**src/rtl/pwm_capture_pkg.sv**
```systemverilog
// Shared constants for the PWM capture block: default counter width and FSM state encoding.
package pwm_capture_pkg;

   localparam int unsigned COUNTER_WIDTH_DEFAULT = 16;

   localparam logic [1:0] ST_IDLE = 2'd0;
   localparam logic [1:0] ST_HIGH = 2'd1;
   localparam logic [1:0] ST_LOW  = 2'd2;

endpackage

```
**src/rtl/pwm_edge_sync.sv**
```systemverilog
// Two-flop synchronizer on the PWM line plus a ce-gated previous-level register.
// Emits rise/fall strobes only on ce ticks.
module pwm_edge_sync (
   input  logic clk,
   input  logic rst,
   input  logic ce,
   input  logic pwm,
   output logic rise,
   output logic fall
);

   logic sync1_q;
   logic sync2_q;
   logic prev_q;

   // Reset to 1 so a line already high at reset does not look like a rising edge.
   always_ff @(posedge clk) begin
      if (rst) begin
         sync1_q <= 1'b1;
         sync2_q <= 1'b1;
         prev_q  <= 1'b1;
      end else begin
         sync1_q <= pwm;
         sync2_q <= sync1_q;
         if (ce) begin
            prev_q <= sync2_q;
         end
      end
   end

   assign rise = ce & sync2_q & ~prev_q;
   assign fall = ce & ~sync2_q & prev_q;

endmodule

```
**src/rtl/pwm_capture.sv**
```systemverilog
// PWM period/high-time capture: counts ce ticks between edges and publishes
// one {period, duty} pair on every rising edge after lock.
module pwm_capture
   import pwm_capture_pkg::*;
#(
   parameter int unsigned counter_width = COUNTER_WIDTH_DEFAULT
) (
   input  logic                     i_clk,
   input  logic                     i_rst,
   input  logic                     i_ce,
   input  logic                     i_pwm,
   output logic [counter_width-1:0] o_period,
   output logic [counter_width-1:0] o_duty,
   output logic                     o_valid,
   output logic                     o_overflow,
   output logic                     o_locked
);

   localparam logic [counter_width-1:0] CntOne = counter_width'(1);
   localparam logic [counter_width-1:0] CntMax = '1;

   logic                     rise;
   logic                     fall;
   logic [1:0]               state_q, state_d;
   logic [counter_width-1:0] cnt_period_q, cnt_period_d;
   logic [counter_width-1:0] cnt_high_q, cnt_high_d;
   logic [counter_width-1:0] period_q, period_d;
   logic [counter_width-1:0] duty_q, duty_d;
   logic                     valid_q, valid_d;
   logic                     overflow_q, overflow_d;

   pwm_edge_sync u_edge_sync (
      .clk  (i_clk),
      .rst  (i_rst),
      .ce   (i_ce),
      .pwm  (i_pwm),
      .rise (rise),
      .fall (fall)
   );

   always_comb begin
      state_d      = state_q;
      cnt_period_d = cnt_period_q;
      cnt_high_d   = cnt_high_q;
      period_d     = period_q;
      duty_d       = duty_q;
      valid_d      = 1'b0;
      overflow_d   = 1'b0;
      if (i_ce) begin
         case (state_q)
            ST_IDLE: begin
               if (rise) begin
                  cnt_period_d = CntOne;
                  cnt_high_d   = CntOne;
                  state_d      = ST_HIGH;
               end
            end
            ST_HIGH: begin
               // Overflow preempts the wrap; a rise cannot occur while high.
               if (cnt_period_q == CntMax) begin
                  overflow_d = 1'b1;
                  state_d    = ST_IDLE;
               end else if (fall) begin
                  cnt_period_d = cnt_period_q + CntOne;
                  state_d      = ST_LOW;
               end else begin
                  cnt_period_d = cnt_period_q + CntOne;
                  cnt_high_d   = cnt_high_q + CntOne;
               end
            end
            ST_LOW: begin
               // Rise wins over overflow, so a full all-ones period is still captured.
               if (rise) begin
                  period_d     = cnt_period_q;
                  duty_d       = cnt_high_q;
                  valid_d      = 1'b1;
                  cnt_period_d = CntOne;
                  cnt_high_d   = CntOne;
                  state_d      = ST_HIGH;
               end else if (cnt_period_q == CntMax) begin
                  overflow_d = 1'b1;
                  state_d    = ST_IDLE;
               end else begin
                  cnt_period_d = cnt_period_q + CntOne;
               end
            end
            default: begin
               state_d = ST_IDLE;
            end
         endcase
      end
   end

   always_ff @(posedge i_clk) begin
      if (i_rst) begin
         state_q      <= ST_IDLE;
         cnt_period_q <= '0;
         cnt_high_q   <= '0;
         period_q     <= '0;
         duty_q       <= '0;
         valid_q      <= 1'b0;
         overflow_q   <= 1'b0;
      end else begin
         state_q      <= state_d;
         cnt_period_q <= cnt_period_d;
         cnt_high_q   <= cnt_high_d;
         period_q     <= period_d;
         duty_q       <= duty_d;
         valid_q      <= valid_d;
         overflow_q   <= overflow_d;
      end
   end

   assign o_period   = period_q;
   assign o_duty     = duty_q;
   assign o_valid    = valid_q;
   assign o_overflow = overflow_q;
   assign o_locked   = (state_q != ST_IDLE);

endmodule

```
**config.mk**
```make
export PLATFORM = asap7
export DESIGN_NAME = pwm_capture
export DESIGN_NICKNAME = d
export VERILOG_FILES = /design/src/rtl/pwm_capture_pkg.sv /design/src/rtl/pwm_edge_sync.sv /design/src/rtl/pwm_capture.sv
export SDC_FILE = /design/constraint.sdc
export NUM_CORES = 1
export LEC_CHECK = 0
export BUFFER_PORTS_ARGS = -buffer_cell BUFx2_ASAP7_75t_R
export CAP_MARGIN = 10
export CORE_MARGIN = 0.75
export CORE_UTILIZATION = 55
export CORNER = BC
export CTS_CLUSTER_SIZE = 8
export DETAILED_ROUTE_END_ITERATION = 10
export PLACE_DENSITY_LB_ADDON = 0.25
export SLEW_MARGIN = 20
export SYNTH_ARGS = -nofsm -noshare
export SYNTH_HDL_FRONTEND = slang
export SYNTH_SLANG_ARGS = --single-unit
```
**constraint.sdc**
```tcl
# times in ps, capacitances in fF
create_clock -name i_clk -period 260 [get_ports i_clk]
set_input_delay 13 -clock i_clk [delete_from_list [all_inputs] [get_ports i_clk]]
set_output_delay 13 -clock i_clk [all_outputs]
set_load 2 [all_outputs]
```
======== Word level (Yosys, flattened, before mapping) ========
Index checks and enable logic that the tools add are counted.
word-level totals
  flip-flop bits (word level) ............. 71
  word-level logic and storage cells ...... 57
  output and inout bits ................... 35
cells by class
  reduce and logical (&&, ||, !) cells .... 11
  bitwise operators ....................... 8
  add/sub/neg operators ................... 2
  equal/unequal tests ..................... 9
  muxes and demuxes ....................... 17
operators with widths
  kind                                                                    count
  16-bit two-way mux                                                      5
  16-bit case mux with 3 select lines                                     1
  16-bit by 1-bit adder with 16-bit output (second input constant)        2
  16-bit case mux with 2 select lines                                     1
  16-bit equality test (second input constant)                            1
  2-bit two-way mux                                                       5
  2-bit != test (second input constant)                                   3
  3-bit != test (second input constant)                                   2
  2-bit case mux with 3 select lines                                      1
  3-bit AND reduction                                                     2
  5-bit AND reduction                                                     1
  1-bit AND                                                               4
  1-bit NOT                                                               4
  4-bit AND reduction                                                     1
  2-bit nonzero test                                                      2
  2-bit OR reduction                                                      2
  1-bit two-way mux                                                       3
  3-bit nonzero test                                                      1
  3-bit OR reduction                                                      1
  2-bit by 1-bit equality test with 1-bit output (second input constant)  1
  2-bit equality test (second input constant)                             1
  2-bit zero test                                                         1
  2-bit by 1-bit != test with 1-bit output (second input constant)        1
  1-bit case mux with 2 select lines                                      1

======== Depth between registers and ports, before layout ========
Gate-level depths: netlist of the first run.
  depth after elaboration ................. 6
  depth in mapped cells ................... 7

======== Cells and area by module ========
From an unflattened synthesis of the first run, not the netlist that was laid out.
second synthesis, totals
  cells, all modules ...................... 374
  area total of the unflattened synthesis .. 46.554 um^2
by module, submodules not included
  module         instances  area each (um^2)  cells an instance  seq. area each (um^2)
  pwm_capture    1          44.921            361                19.829
  pwm_edge_sync  1          1.633             13                 0.875

======== Least setup slack after synthesis of the first run ========
Ideal clock, no wire load.
  path kind ............................... reg2reg
  from .................................... register cnt_period_q[0]
  to ...................................... register cnt_period_q[12]
  cell stages (with the launch flop) ...... 6
  data required time ...................... 249.9 ps
  clock period less this slack ............ 204.8 ps
  arrival time ............................ 194.7 ps
  setup slack ............................. 55.2 ps
  path buffers ............................ 0
  path through ............................ DFFHQNx1 > OR4x2 > OR2x2 > OR4x1 > OR3x1 > OA211x2
on the way
  longest elaborated chain between the ends .. 4
RTL lines
  what                                                                              line                source
  start: declaration                                                                pwm_capture.sv:25   logic [counter_width-1:0] cnt_period_q, cnt_period_d;
  start signal: assignment                                                          pwm_capture.sv:105  cnt_period_q <= cnt_period_d;
  16-bit by 1-bit adder with 16-bit output or 16-bit equality test (tied branches)  --
  16-bit two-way mux (*)                                                            pwm_capture.sv:60   if (cnt_period_q == CntMax) begin
  16-bit two-way mux                                                                pwm_capture.sv:73   if (rise) begin
  16-bit case mux with 3 select lines (*)                                           pwm_capture.sv:50   case (state_q)
Mark *: on every way between the ends. The rest lies on a longest branch, timed or not.
A chain may end at the register's enable or synchronous reset.

======== Final worst setup path of the first run ========
  from .................................... register state_q[0]
  to ...................................... register cnt_high_q[8]
on the way
  longest elaborated chain between the ends .. 4
RTL lines
  what                                                                                             line                source
  start: declaration                                                                               pwm_capture.sv:24   logic [1:0] state_q, state_d;
  start signal: assignment                                                                         pwm_capture.sv:104  state_q <= state_d;
  2-bit equality test or 2-bit zero test (tied branches)                                           pwm_capture.sv:50
  2-bit OR reduction (no source line)                                                              --
  2-bit by 1-bit != test with 1-bit output (no source line) or 2-bit nonzero test (tied branches)  --
  5-bit AND reduction (no source line)                                                             --
  end signal: assignment                                                                           pwm_capture.sv:106  cnt_high_q <= cnt_high_d;
  end: declaration                                                                                 pwm_capture.sv:26   logic [counter_width-1:0] cnt_high_q, cnt_high_d;
Several ways; a longest one is shown, not always the timed one.

==> results of run 1 <==
-- cells by family (layout without fill, tap and decap cells) --
| family | count (synthesis) | in the layout |
|---|---|---|
| AOI/OAI and AO/OA | 138 | 138 |
| DFF | 71 | 71 |
| and+or+nand+nor | 95 | 95 |
| buffers and inverters | 104 | 146 |
-- placed cells by master, fill, tap and decap left out, types with 12 or more instances in the layout --
cell type,count
BUFx2,55
DFFHQNx1,71
AO21x1,51
AND3x1,17
OA211x2,51
INVx1,78
OR4x1,12
OA21x2,16
-- timing repair --
action	4_1_cts	5_1_grt
hold endpoints to repair	6	0
hold buffers	6	0
gates resized for setup	0	0
-- power groups by stage --
stage / clock (mW) / sequential, mW / combinational [mW]
global placement: 0 / 0.428 / 0.0259
floorplan: 0 / 0.428 / 0.0234
detailed placement: 0 / 0.428 / 0.0261
finish: 0.249 / 0.411 / 0.0281
CTS: 0.251 / 0.411 / 0.0281
global route: 0.266 / 0.412 / 0.0294
-- per-layer routing --
layer / global-route usage / routed length (um) / vias up
M1: - / - / 1501
M2: 0.2201 / 377 / 2051
M3: 0.1909 / 472 / 201
M4: 0.03123 / 72 / 39
M5: 0.03281 / 29 / 0
M6: 0 / 0 / 0
M7: 0 / 0 / -
-- final cells by class --
| cell class | instances | area (um2) |
|---|---|---|
| multi-input cells | 233 | 24.16 |
| inverters | 79 | 3.470 |
| well taps | 70 | 2.041 |
| clock inverters | 2 | 0.1458 |
| repair buffers | 51 | 3.820 |
| clock buffers | 14 | 1.268 |
| flip-flops and latches | 71 | 20.70 |
| fillers | 483 | 34.72 |
-- flip-flops by register name, indices dropped and copies added, names as in the netlist --
signal and count:
o_duty 16, state_q 2, u_edge_sync.sync1_q 1, u_edge_sync.sync2_q 1, cnt_high_q 16, cnt_period_q 16
o_overflow 1, u_edge_sync.prev_q 1, o_period 16, o_valid 1
-- synth_stat cells --
master / number
OAI21x1: 2
AND5x1: 7
NAND2x1: 10
INVx2: 1
AOI21x1: 4
BUFx3: 1
OA22x2: 1
AND2x2: 7
AO21x2: 1
AO211x2: 2
AO22x1: 1
AO32x1: 3
AND3x1: 17
NOR2x1: 10
AO33x2: 1
AOI211x1: 4
AO31x2: 1
OR3x4: 1
OR3x2: 1
OA21x2: 16
OR4x2: 1
OR2x2: 7
DFFHQNx1: 71
BUFx4f: 3
OR4x1: 12
AND3x2: 1
NOR2x2: 1
AND4x1: 6
BUFx2: 20
BUFx6f: 1
OR5x1: 2
NOR3x1: 2
OR3x1: 10
INVx1: 78
OA211x2: 51
AO21x1: 51
-- final timing paths --
path	startpoint	endpoint	slack, ps
worst max register to register	state_q[0]	cnt_high_q[8]	41
worst min register to register	u_edge_sync.sync1_q	u_edge_sync.sync2_q	33
worst max-delay path	state_q[0]	cnt_high_q[8]	41
worst min-delay path	i_rst	cnt_high_q[14]	2
-- critical path, stage by stage, from the launching register on --
cell and delay [ps]:
DFFHQNx1 59, INVx2 18, OR4x1 37, BUFx3 31, OR2x2 22, OA211x2 26
NOR3x1 10
-- metrics by stage --
step | setup WS, ps | hold slack, ps | utilization
detailed placement | 45.27 | 29.93 | 0.5952
floorplan | 55.19 | 17.55 | -
CTS | 42.96 | 0.8967 | 0.6157
finish | 41.02 | 2.497 | 0.6157
global placement | 47.36 | 29.88 | 0.5952
global route | 33.50 | 0.8961 | 0.6157
==> results.cfg, run 1 <==
[yosys]
synth_nets = 412
synth_simple_gate_area_frac = 0.1815
synth-seq-area-share = 0.4110
syn-cell-area_um2 = 50.37
synth_comb_area_leader = compound AO/OA/AOI/OAI gates
ys_ff_latch = 71
yosysUniqueCellTypes = 36
synth_area_leaders = DFFHQNx1 41%, OA211x2 12%, AO21x1 8.9%
synth_compound_area_frac = 0.2981
netlist.area_leader.share = 0.4110
synth_warnings = 1
syn_avg_cell_area_um2 = 0.1235
synth_cells = 408
synth_xor_area_frac = 0
synthAdderAreaFrac = 0
yosys.area.top_type = DFFHQNx1

[clock_network]
cts_tree = built
clk-insertion-delay-late_ps = 47
clockRootBuffer = BUFx2
path_clk_slew_ps = 25
cts_buffer_depth = 2
htreeDepth = 3
postCtsSetupRepairBufs = 0
cts-buffers-inserted = 9
cts.sinks = 71

[placement]
hpwl_um = 643.6
dp_cells = 498
placed_area_um2 = 53.76
gp_congestion = 0.5623
io_buffers = 38

[timing]
final-setup-viol-count = 0
max_freq_mhz = 4567
tightest_slew_ps = 81.63
period_needed_ps = 219.0
slew-limit-headroom = 0.7449
finalCritPeriodShare = 0.8422
rsz0062_at_grt = no
fin_tns_setup_ps = 0
slew_violations = 0
hold_violations = 0
fin_skew_ps = 4.039

[finish]
diodes = 0
drive_gt1_frac = 0.3556
final_cell_count_no_fill = 520
fin_nets = 449
design_area_um2 = 55.61
area_growth_pct = 10.39

[global_routing]
grt_overflow = 0
grt_pass1_wl_um = 1564
grt_max_degree = 33
grt_usage = 0.09723
grt_pass1_vias = 3518

[pwr]
p_seq_frac = 0.597
leakagePower_nw = 37.27
clockPowerShare = 0.362
power_density_nw_per_um2 = 12380
switching_share = 0.2387
ir_worst_vdd_mv = 3.333
power_switching_mw = 0.1644
intPower_mw = 0.5242
pwr-share-comb = 0.041
power.total_mw = 0.6886

[detailed_routing]
drt_iter0_markers = 122
avgRoutedWirePerCell_um = 1.827
wirelength_um = 950
ant_nets = 0
vias_per_cell = 7.292
drt_pass1_iterations = 4
route.detailed.drc = 0
routed-via-count = 3792

[critical_path]
worstPathMaxFanout = 26
crit_path_start_kind = flop
crit_type = reg -> reg
r2r_cells = 6
end_kind = flop
crit_arrival_ps = 256
worstPathRequired_ps = 297

[hold_path]
min_path_cells = 4
hold_class = in -> reg

[floorplan]
core_area_um2 = 90.32
die_h_um = 11.07
fp-row-count = 35
floorplan.die_area_um2 = 122.5
initial_core_util = 0.5577
die_width_um = 11.07
io_pins = 39

[run]
maxCapViolations = 0

[status]
status = complete, no violations
(Power assumes the default switching activity.)
==> run 2: changes to the inputs <==
CORE_UTILIZATION = 53   (was 55)
clock period = 200 ps   (was 260 ps; I/O delays follow)
==> run 2 against run 1 <==
  * Core utilization up 2.4 points
  * Via count up 3.3%
  * Non-clock buffer count rose by 33
  * Cell count is 6.3% higher
  * Combinational power increased by 48%
  * Power grew 31%
  * Die area grew 3.3%
  * Critical path depth is 1 lower
  * Clock-buffer cell count did not move
  * Largest cell class unchanged
==> results.cfg, run 2 (synthesis gave the netlist of run 1 again) <==
[placement]
post-place-ws_ps = 1.229
placed_area_um2 = 56.61
gp_congestion = 0.5608
hpwl_um = 692.2
io_buffers = 38

[global_routing]
grt_usage = 0.1012
grt_pass1_wl_um = 1649
grt_pass1_vias = 3703
grt_max_degree = 44
m4_usage = 0.02553
top_usage_layer = M2
gr-usage-m3 = 0.2142
m2_usage = 0.2204
grt_overflow = 0

[detailed_routing]
ant_nets = 0
avgRoutedWirePerCell_um = 1.814
vias_per_cell = 7.087
wirelength_um = 1003
routed-via-count = 3919
drt_pass1_iterations = 4
drt_iter0_markers = 108
route.detailed.drc = 0

[status]
status = complete, no violations

[floorplan]
initial_core_util = 0.5484
floorplan.die_area_um2 = 126.5
die_h_um = 11.25
die_width_um = 11.25
fp-row-count = 35
io_pins = 39
core_area_um2 = 91.85

[clock_network]
htreeDepth = 3
cts_tree = built
cts-buffers-inserted = 9
cts.sinks = 71
cts_buffer_depth = 2
clockRootBuffer = BUFx2
clk-insertion-delay-late_ps = 48
path_clk_slew_ps = 27

[finish]
multi_input_area_um2 = 24.16
regArea_um2 = 20.72
mostFrequentLayoutCells = 77 x INVx1, 70 x DFFHQNx1, 57 x BUFx2
fillerInstances = 543
final_common_cell = INVx1
area_growth_pct = 16.58
drive_gt1_frac = 0.4037
design_area_um2 = 58.73
diodes = 0
fin_nets = 482

[critical_path]
crit_path_start_kind = flop
end_kind = flop
reg2reg_slack_ps = 4
worstPathRequired_ps = 236
r2r_end = cnt_period_q[15]
rr_startpoint = cnt_period_q[6]
crit_arrival_ps = 232
worstPathMaxFanout = 5
crit_type = reg -> reg
r2r_cells = 5

[timing]
fin_skew_ps = 4.475
final-setup-viol-count = 0
tightest_slew_ps = 82.66
slew-limit-headroom = 0.7417
rsz0062_at_grt = yes
setup_ws_ps = 3.702
finalCritPeriodShare = 0.9815
max_freq_mhz = 5094
hold_violations = 0
slew_violations = 0
period_needed_ps = 196.3

[pwr]
ir_worst_vdd_mv = 5.960
power_density_nw_per_um2 = 15390
leakagePower_nw = 42.40

[hold_path]
hp-start = i_rst
hold_class = in -> reg
min_to = cnt_high_q[14]
min_path_cells = 5

[run]
maxCapViolations = 0
[run 2: changes by cell type in the layout (fill, tap and decap cells not counted), sizes merged]
cell	previous run	this run
BUF	65	98
[run 2: critical path: stages, from the launching register on]
cell,delay [ps]
DFFHQNx1,43
OR4x1,36
OR2x2,25
OR4x1,36
OR4x1,34
AOI21x1,10
[run 2: final cells by class]
class                      count  share of cell area
clock buffer                  14             0.02160
clock inverter                 2            0.002483
inverter                      79             0.05933
multi-input combinational    233              0.4114
sequential                    71              0.3528
tap                           70             0.03476
timing repair buffer          84              0.1177
[run 2: worst max-delay path by stage]
stage                          start                to  slack [ps]  cells past startpoint
global route        cnt_period_q[11]    cnt_high_q[13]        -0.5                      5
finish               cnt_period_q[6]  cnt_period_q[15]           4                      5
global placement     cnt_period_q[3]  cnt_period_q[12]         0.5                      5
detailed placement   cnt_period_q[3]  cnt_period_q[12]           1                      5
floorplan            cnt_period_q[0]  cnt_period_q[12]          -5                      5
CTS                       state_q[1]    cnt_high_q[13]           2                      5
[run 2: what timing repair did]
action                                  in CTS  in global routing
setup buffers                                0                  1
hold buffers                                 7                  1
gates resized for setup                      0                  2
hold endpoints to repair                     8                  1
endpoints found under the setup margin       0                  8
[run 2: metrics by stage]
stage | hold WS [ps] | std cells | TNS [ps] | utilization | total power, mW
floorplan | 14.55 | 408 | -11.82 | - | 0.5868
global placement | 26.24 | 528 | 0 | 0.6163 | 0.5936
detailed placement | 26.26 | 528 | 0 | 0.6163 | 0.5939
CTS | 0.2697 | 551 | 0 | 0.6373 | 0.9042
global route | 8.756 | 553 | -0.5037 | 0.6394 | 0.9236
finish | 10.39 | 553 | 0 | 0.6394 | 0.9036
[run 2: power breakdown]
| group | leakage [nW] | internal [mW] | switching (mW) | total (mW) |
|---|---|---|---|---|
| Combinational | 29.8 | 0.0171 | 0.0246 | 0.0417 |
| Clock | 0.979 | 0.135 | 0.192 | 0.328 |
| Sequential | 11.7 | 0.533 | 0.00141 | 0.534 |
| Total | 42.4 | 0.685 | 0.218 | 0.904 |
[run 2: routing by layer]
| layer | up-vias | wire length (um) |
|---|---|---|
| M1 | 1567 | - |
| M6 | 0 | 0 |
| M2 | 2116 | 376 |
| M7 | - | 0 |
| M5 | 0 | 28 |
| M3 | 201 | 513 |
| M4 | 35 | 83 |
==> run 3: changes to the inputs <==
SYNTH_HIERARCHICAL = 1   (was unset)
SYNTH_MINIMUM_KEEP_SIZE = 0   (was unset)
==> run 3 against run 2 <==
  * The run now ends with setup timing unresolved
  * Routed wire length fell by 18%
  * Non-clock buffer count increased by 17
  * Worst setup slack got worse by 13 ps
  * Largest power group unchanged
  * Final area shrank 2.2%
  * Clock power increased by 20%
  * Highest routed layer unchanged
  * Clock skew up 0.13 ps
  * Synthesized area shrank 7.6%
  * Maximum frequency shrank 6.0%
  * Worst hold slack worse by 2.2 ps
  * Cell count down 3.1%
==> results.cfg, run 3 <==
[finish]
mostFrequentLayoutCells = 77 x INVx1, 71 x DFFHQNx1, 54 x BUFx2
diodes = 0
final_common_cell = INVx1
fin_util = 0.6700
final_cell_count_no_fill = 536
area_growth_pct = 23.43
drive_gt1_frac = 0.4167
fin_nets = 469
design_area_um2 = 57.46

[timing]
setup_ws_ps = -8.915
fin_skew_ps = 4.610
slew_violations = 0
final-setup-viol-count = 11
slew-limit-headroom = 0.7172
period_needed_ps = 208.9
holdWs_ps = 8.229
hold_violations = 0
tightest_slew_ps = 90.51
fin_tns_setup_ps = -35.13
max_freq_mhz = 4787
finalCritPeriodShare = 1.045
rsz0062_at_grt = yes

[clock_network]
cts_tree = built
cts_buffer_depth = 2
clockRootBuffer = BUFx2
htreeDepth = 3
cts-buffers-inserted = 9
path_clk_slew_ps = 25
cts.sinks = 71
clk-insertion-delay-late_ps = 47

[pwr]
ir_worst_vdd_mv = 5.706
switching_share = 0.2127
intPower_mw = 0.7524
power_switching_mw = 0.2032
leakagePower_nw = 43.97
p_seq_frac = 0.558
pwr-share-comb = 0.031
power_density_nw_per_um2 = 16630
clockPowerShare = 0.412
power.total_mw = 0.9556

[yosys]
synth_commonest_cells = 77 x INVx1, 71 x DFFHQNx1, 34 x AO21x1, 34 x OA211x2, 23 x AND3x1
synth_nets = 378
ys_async_sr_fraction = 0
syn_avg_cell_area_um2 = 0.1245
netlist.area_leader.share = 0.4447
synth_area_leaders = DFFHQNx1 44%, OA211x2 8.5%, INVx1 7.2%
synth-seq-area-share = 0.4447
ys_ff_latch = 71
syn-cell-area_um2 = 46.55
synth_warnings = 33
yosysMostFrequentCell = INVx1
yosysUniqueCellTypes = 25
yosys.area.top_type = DFFHQNx1
synth_flop_cell = DFFHQNx1
synth_cells = 374

[detailed_routing]
vias_per_cell = 6.289
ant_nets = 0
wirelength_um = 826
routed-via-count = 3371
route.detailed.drc = 0
drt_iter0_markers = 71
drt_pass1_iterations = 4
avgRoutedWirePerCell_um = 1.541

[floorplan]
initial_core_util = 0.5428
die_h_um = 10.87
core_area_um2 = 85.76
io_pins = 39
floorplan.die_area_um2 = 118.2
fp-row-count = 34
die_width_um = 10.87

[placement]
io_buffers = 38
dp_cells = 505
post-place-ws_ps = -10.70
placed_area_um2 = 54.02
gp_congestion = 0.5634
hpwl_um = 559.9

[global_routing]
grt_pass1_wl_um = 1394
grt_max_degree = 38
grt_pass1_vias = 3168
grt_overflow = 0
grt_usage = 0.08867

[critical_path]
crit_type = reg -> reg
end_kind = flop
r2r_cells = 8
crit_top_cell = INVx1
cp_cell_sequence = INVx1 > AND3x1 > INVx1 > AND4x1 > AOI21x1 > OR5x2 > XNOR2x2 > AND2x2
slowest_delay_ps = 46
worstPathMaxFanout = 6
crit_arrival_ps = 247
worstPathRequired_ps = 238
crit_path_start_kind = flop
cp_slowest_cell = OR5x2

[hold_path]
hold_class = in -> reg
min_path_cells = 4

[run]
maxCapViolations = 0

[status]
failed_checks = setup timing
status = finished, violations left
==> run 3: worst max-delay path: cells and delay by family (launching register included) <==
family,cells,cell delay [ps]
simple gates,4,102
flops,1,42
xor+xnor,1,24
buf+inv,2,19
compound gates,1,12
==> run 3: worst paths after layout <==
path / start / endpoint / slack, ps
worst min-delay path: i_ce / u_edge_sync/prev_q / 8
worst min register to register: u_edge_sync/sync1_q / u_edge_sync/sync2_q / 32
worst max register to register: u_edge_sync/prev_q / cnt_high_q[13] / -9
worst max-delay path: u_edge_sync/prev_q / cnt_high_q[13] / -9
==> run 3: cells by family after synthesis <==
family | synth area share
AO/OA/AOI/OAI | 0.1998
buffers and inverters | 0.1080
flip-flops | 0.4447
XOR/XNOR | 0.03821
AND/OR/NAND/NOR | 0.2092
==> run 3: power groups by stage <==
stage                     Clock [mW]  Combinational, mW  Sequential (mW)
final                          0.394             0.0292            0.533
after global routing           0.413             0.0308            0.533
after CTS                      0.396             0.0281            0.533
after detailed placement           0             0.0235            0.555
after global placement             0             0.0234            0.555
after floorplan                    0             0.0170            0.555
==> run 3: area by class of cell <==
| type | count | area (um2) |
|---|---|---|
| fillers | 462 | 28.30 |
| multi-input cells | 205 | 21.07 |
| flip-flops and latches | 71 | 20.70 |
| repair buffers | 101 | 8.588 |
| inverters | 77 | 3.368 |
| well taps | 68 | 1.983 |
| clock buffers | 13 | 1.677 |
| clock inverters | 1 | 0.07290 |
==> run 3: metal layers <==
layer / up-vias / routed length, um / GRT usage
M1: 1417 / - / -
M2: 1774 / 363 / 0.2187
M3: 156 / 372 / 0.1603
M4: 24 / 72 / 0.03078
M5: 0 / 19 / 0.02437
M6: 0 / 0 / 0
M7: - / 0 / 0
==> run 3: what timing repair did <==
action,CTS,global route
endpoints found under the setup margin,25,36
setup buffers,5,5
hold buffers,7,0
endpoints found under the hold margin,7,0
resized for setup,6,3
pin swaps,2,8
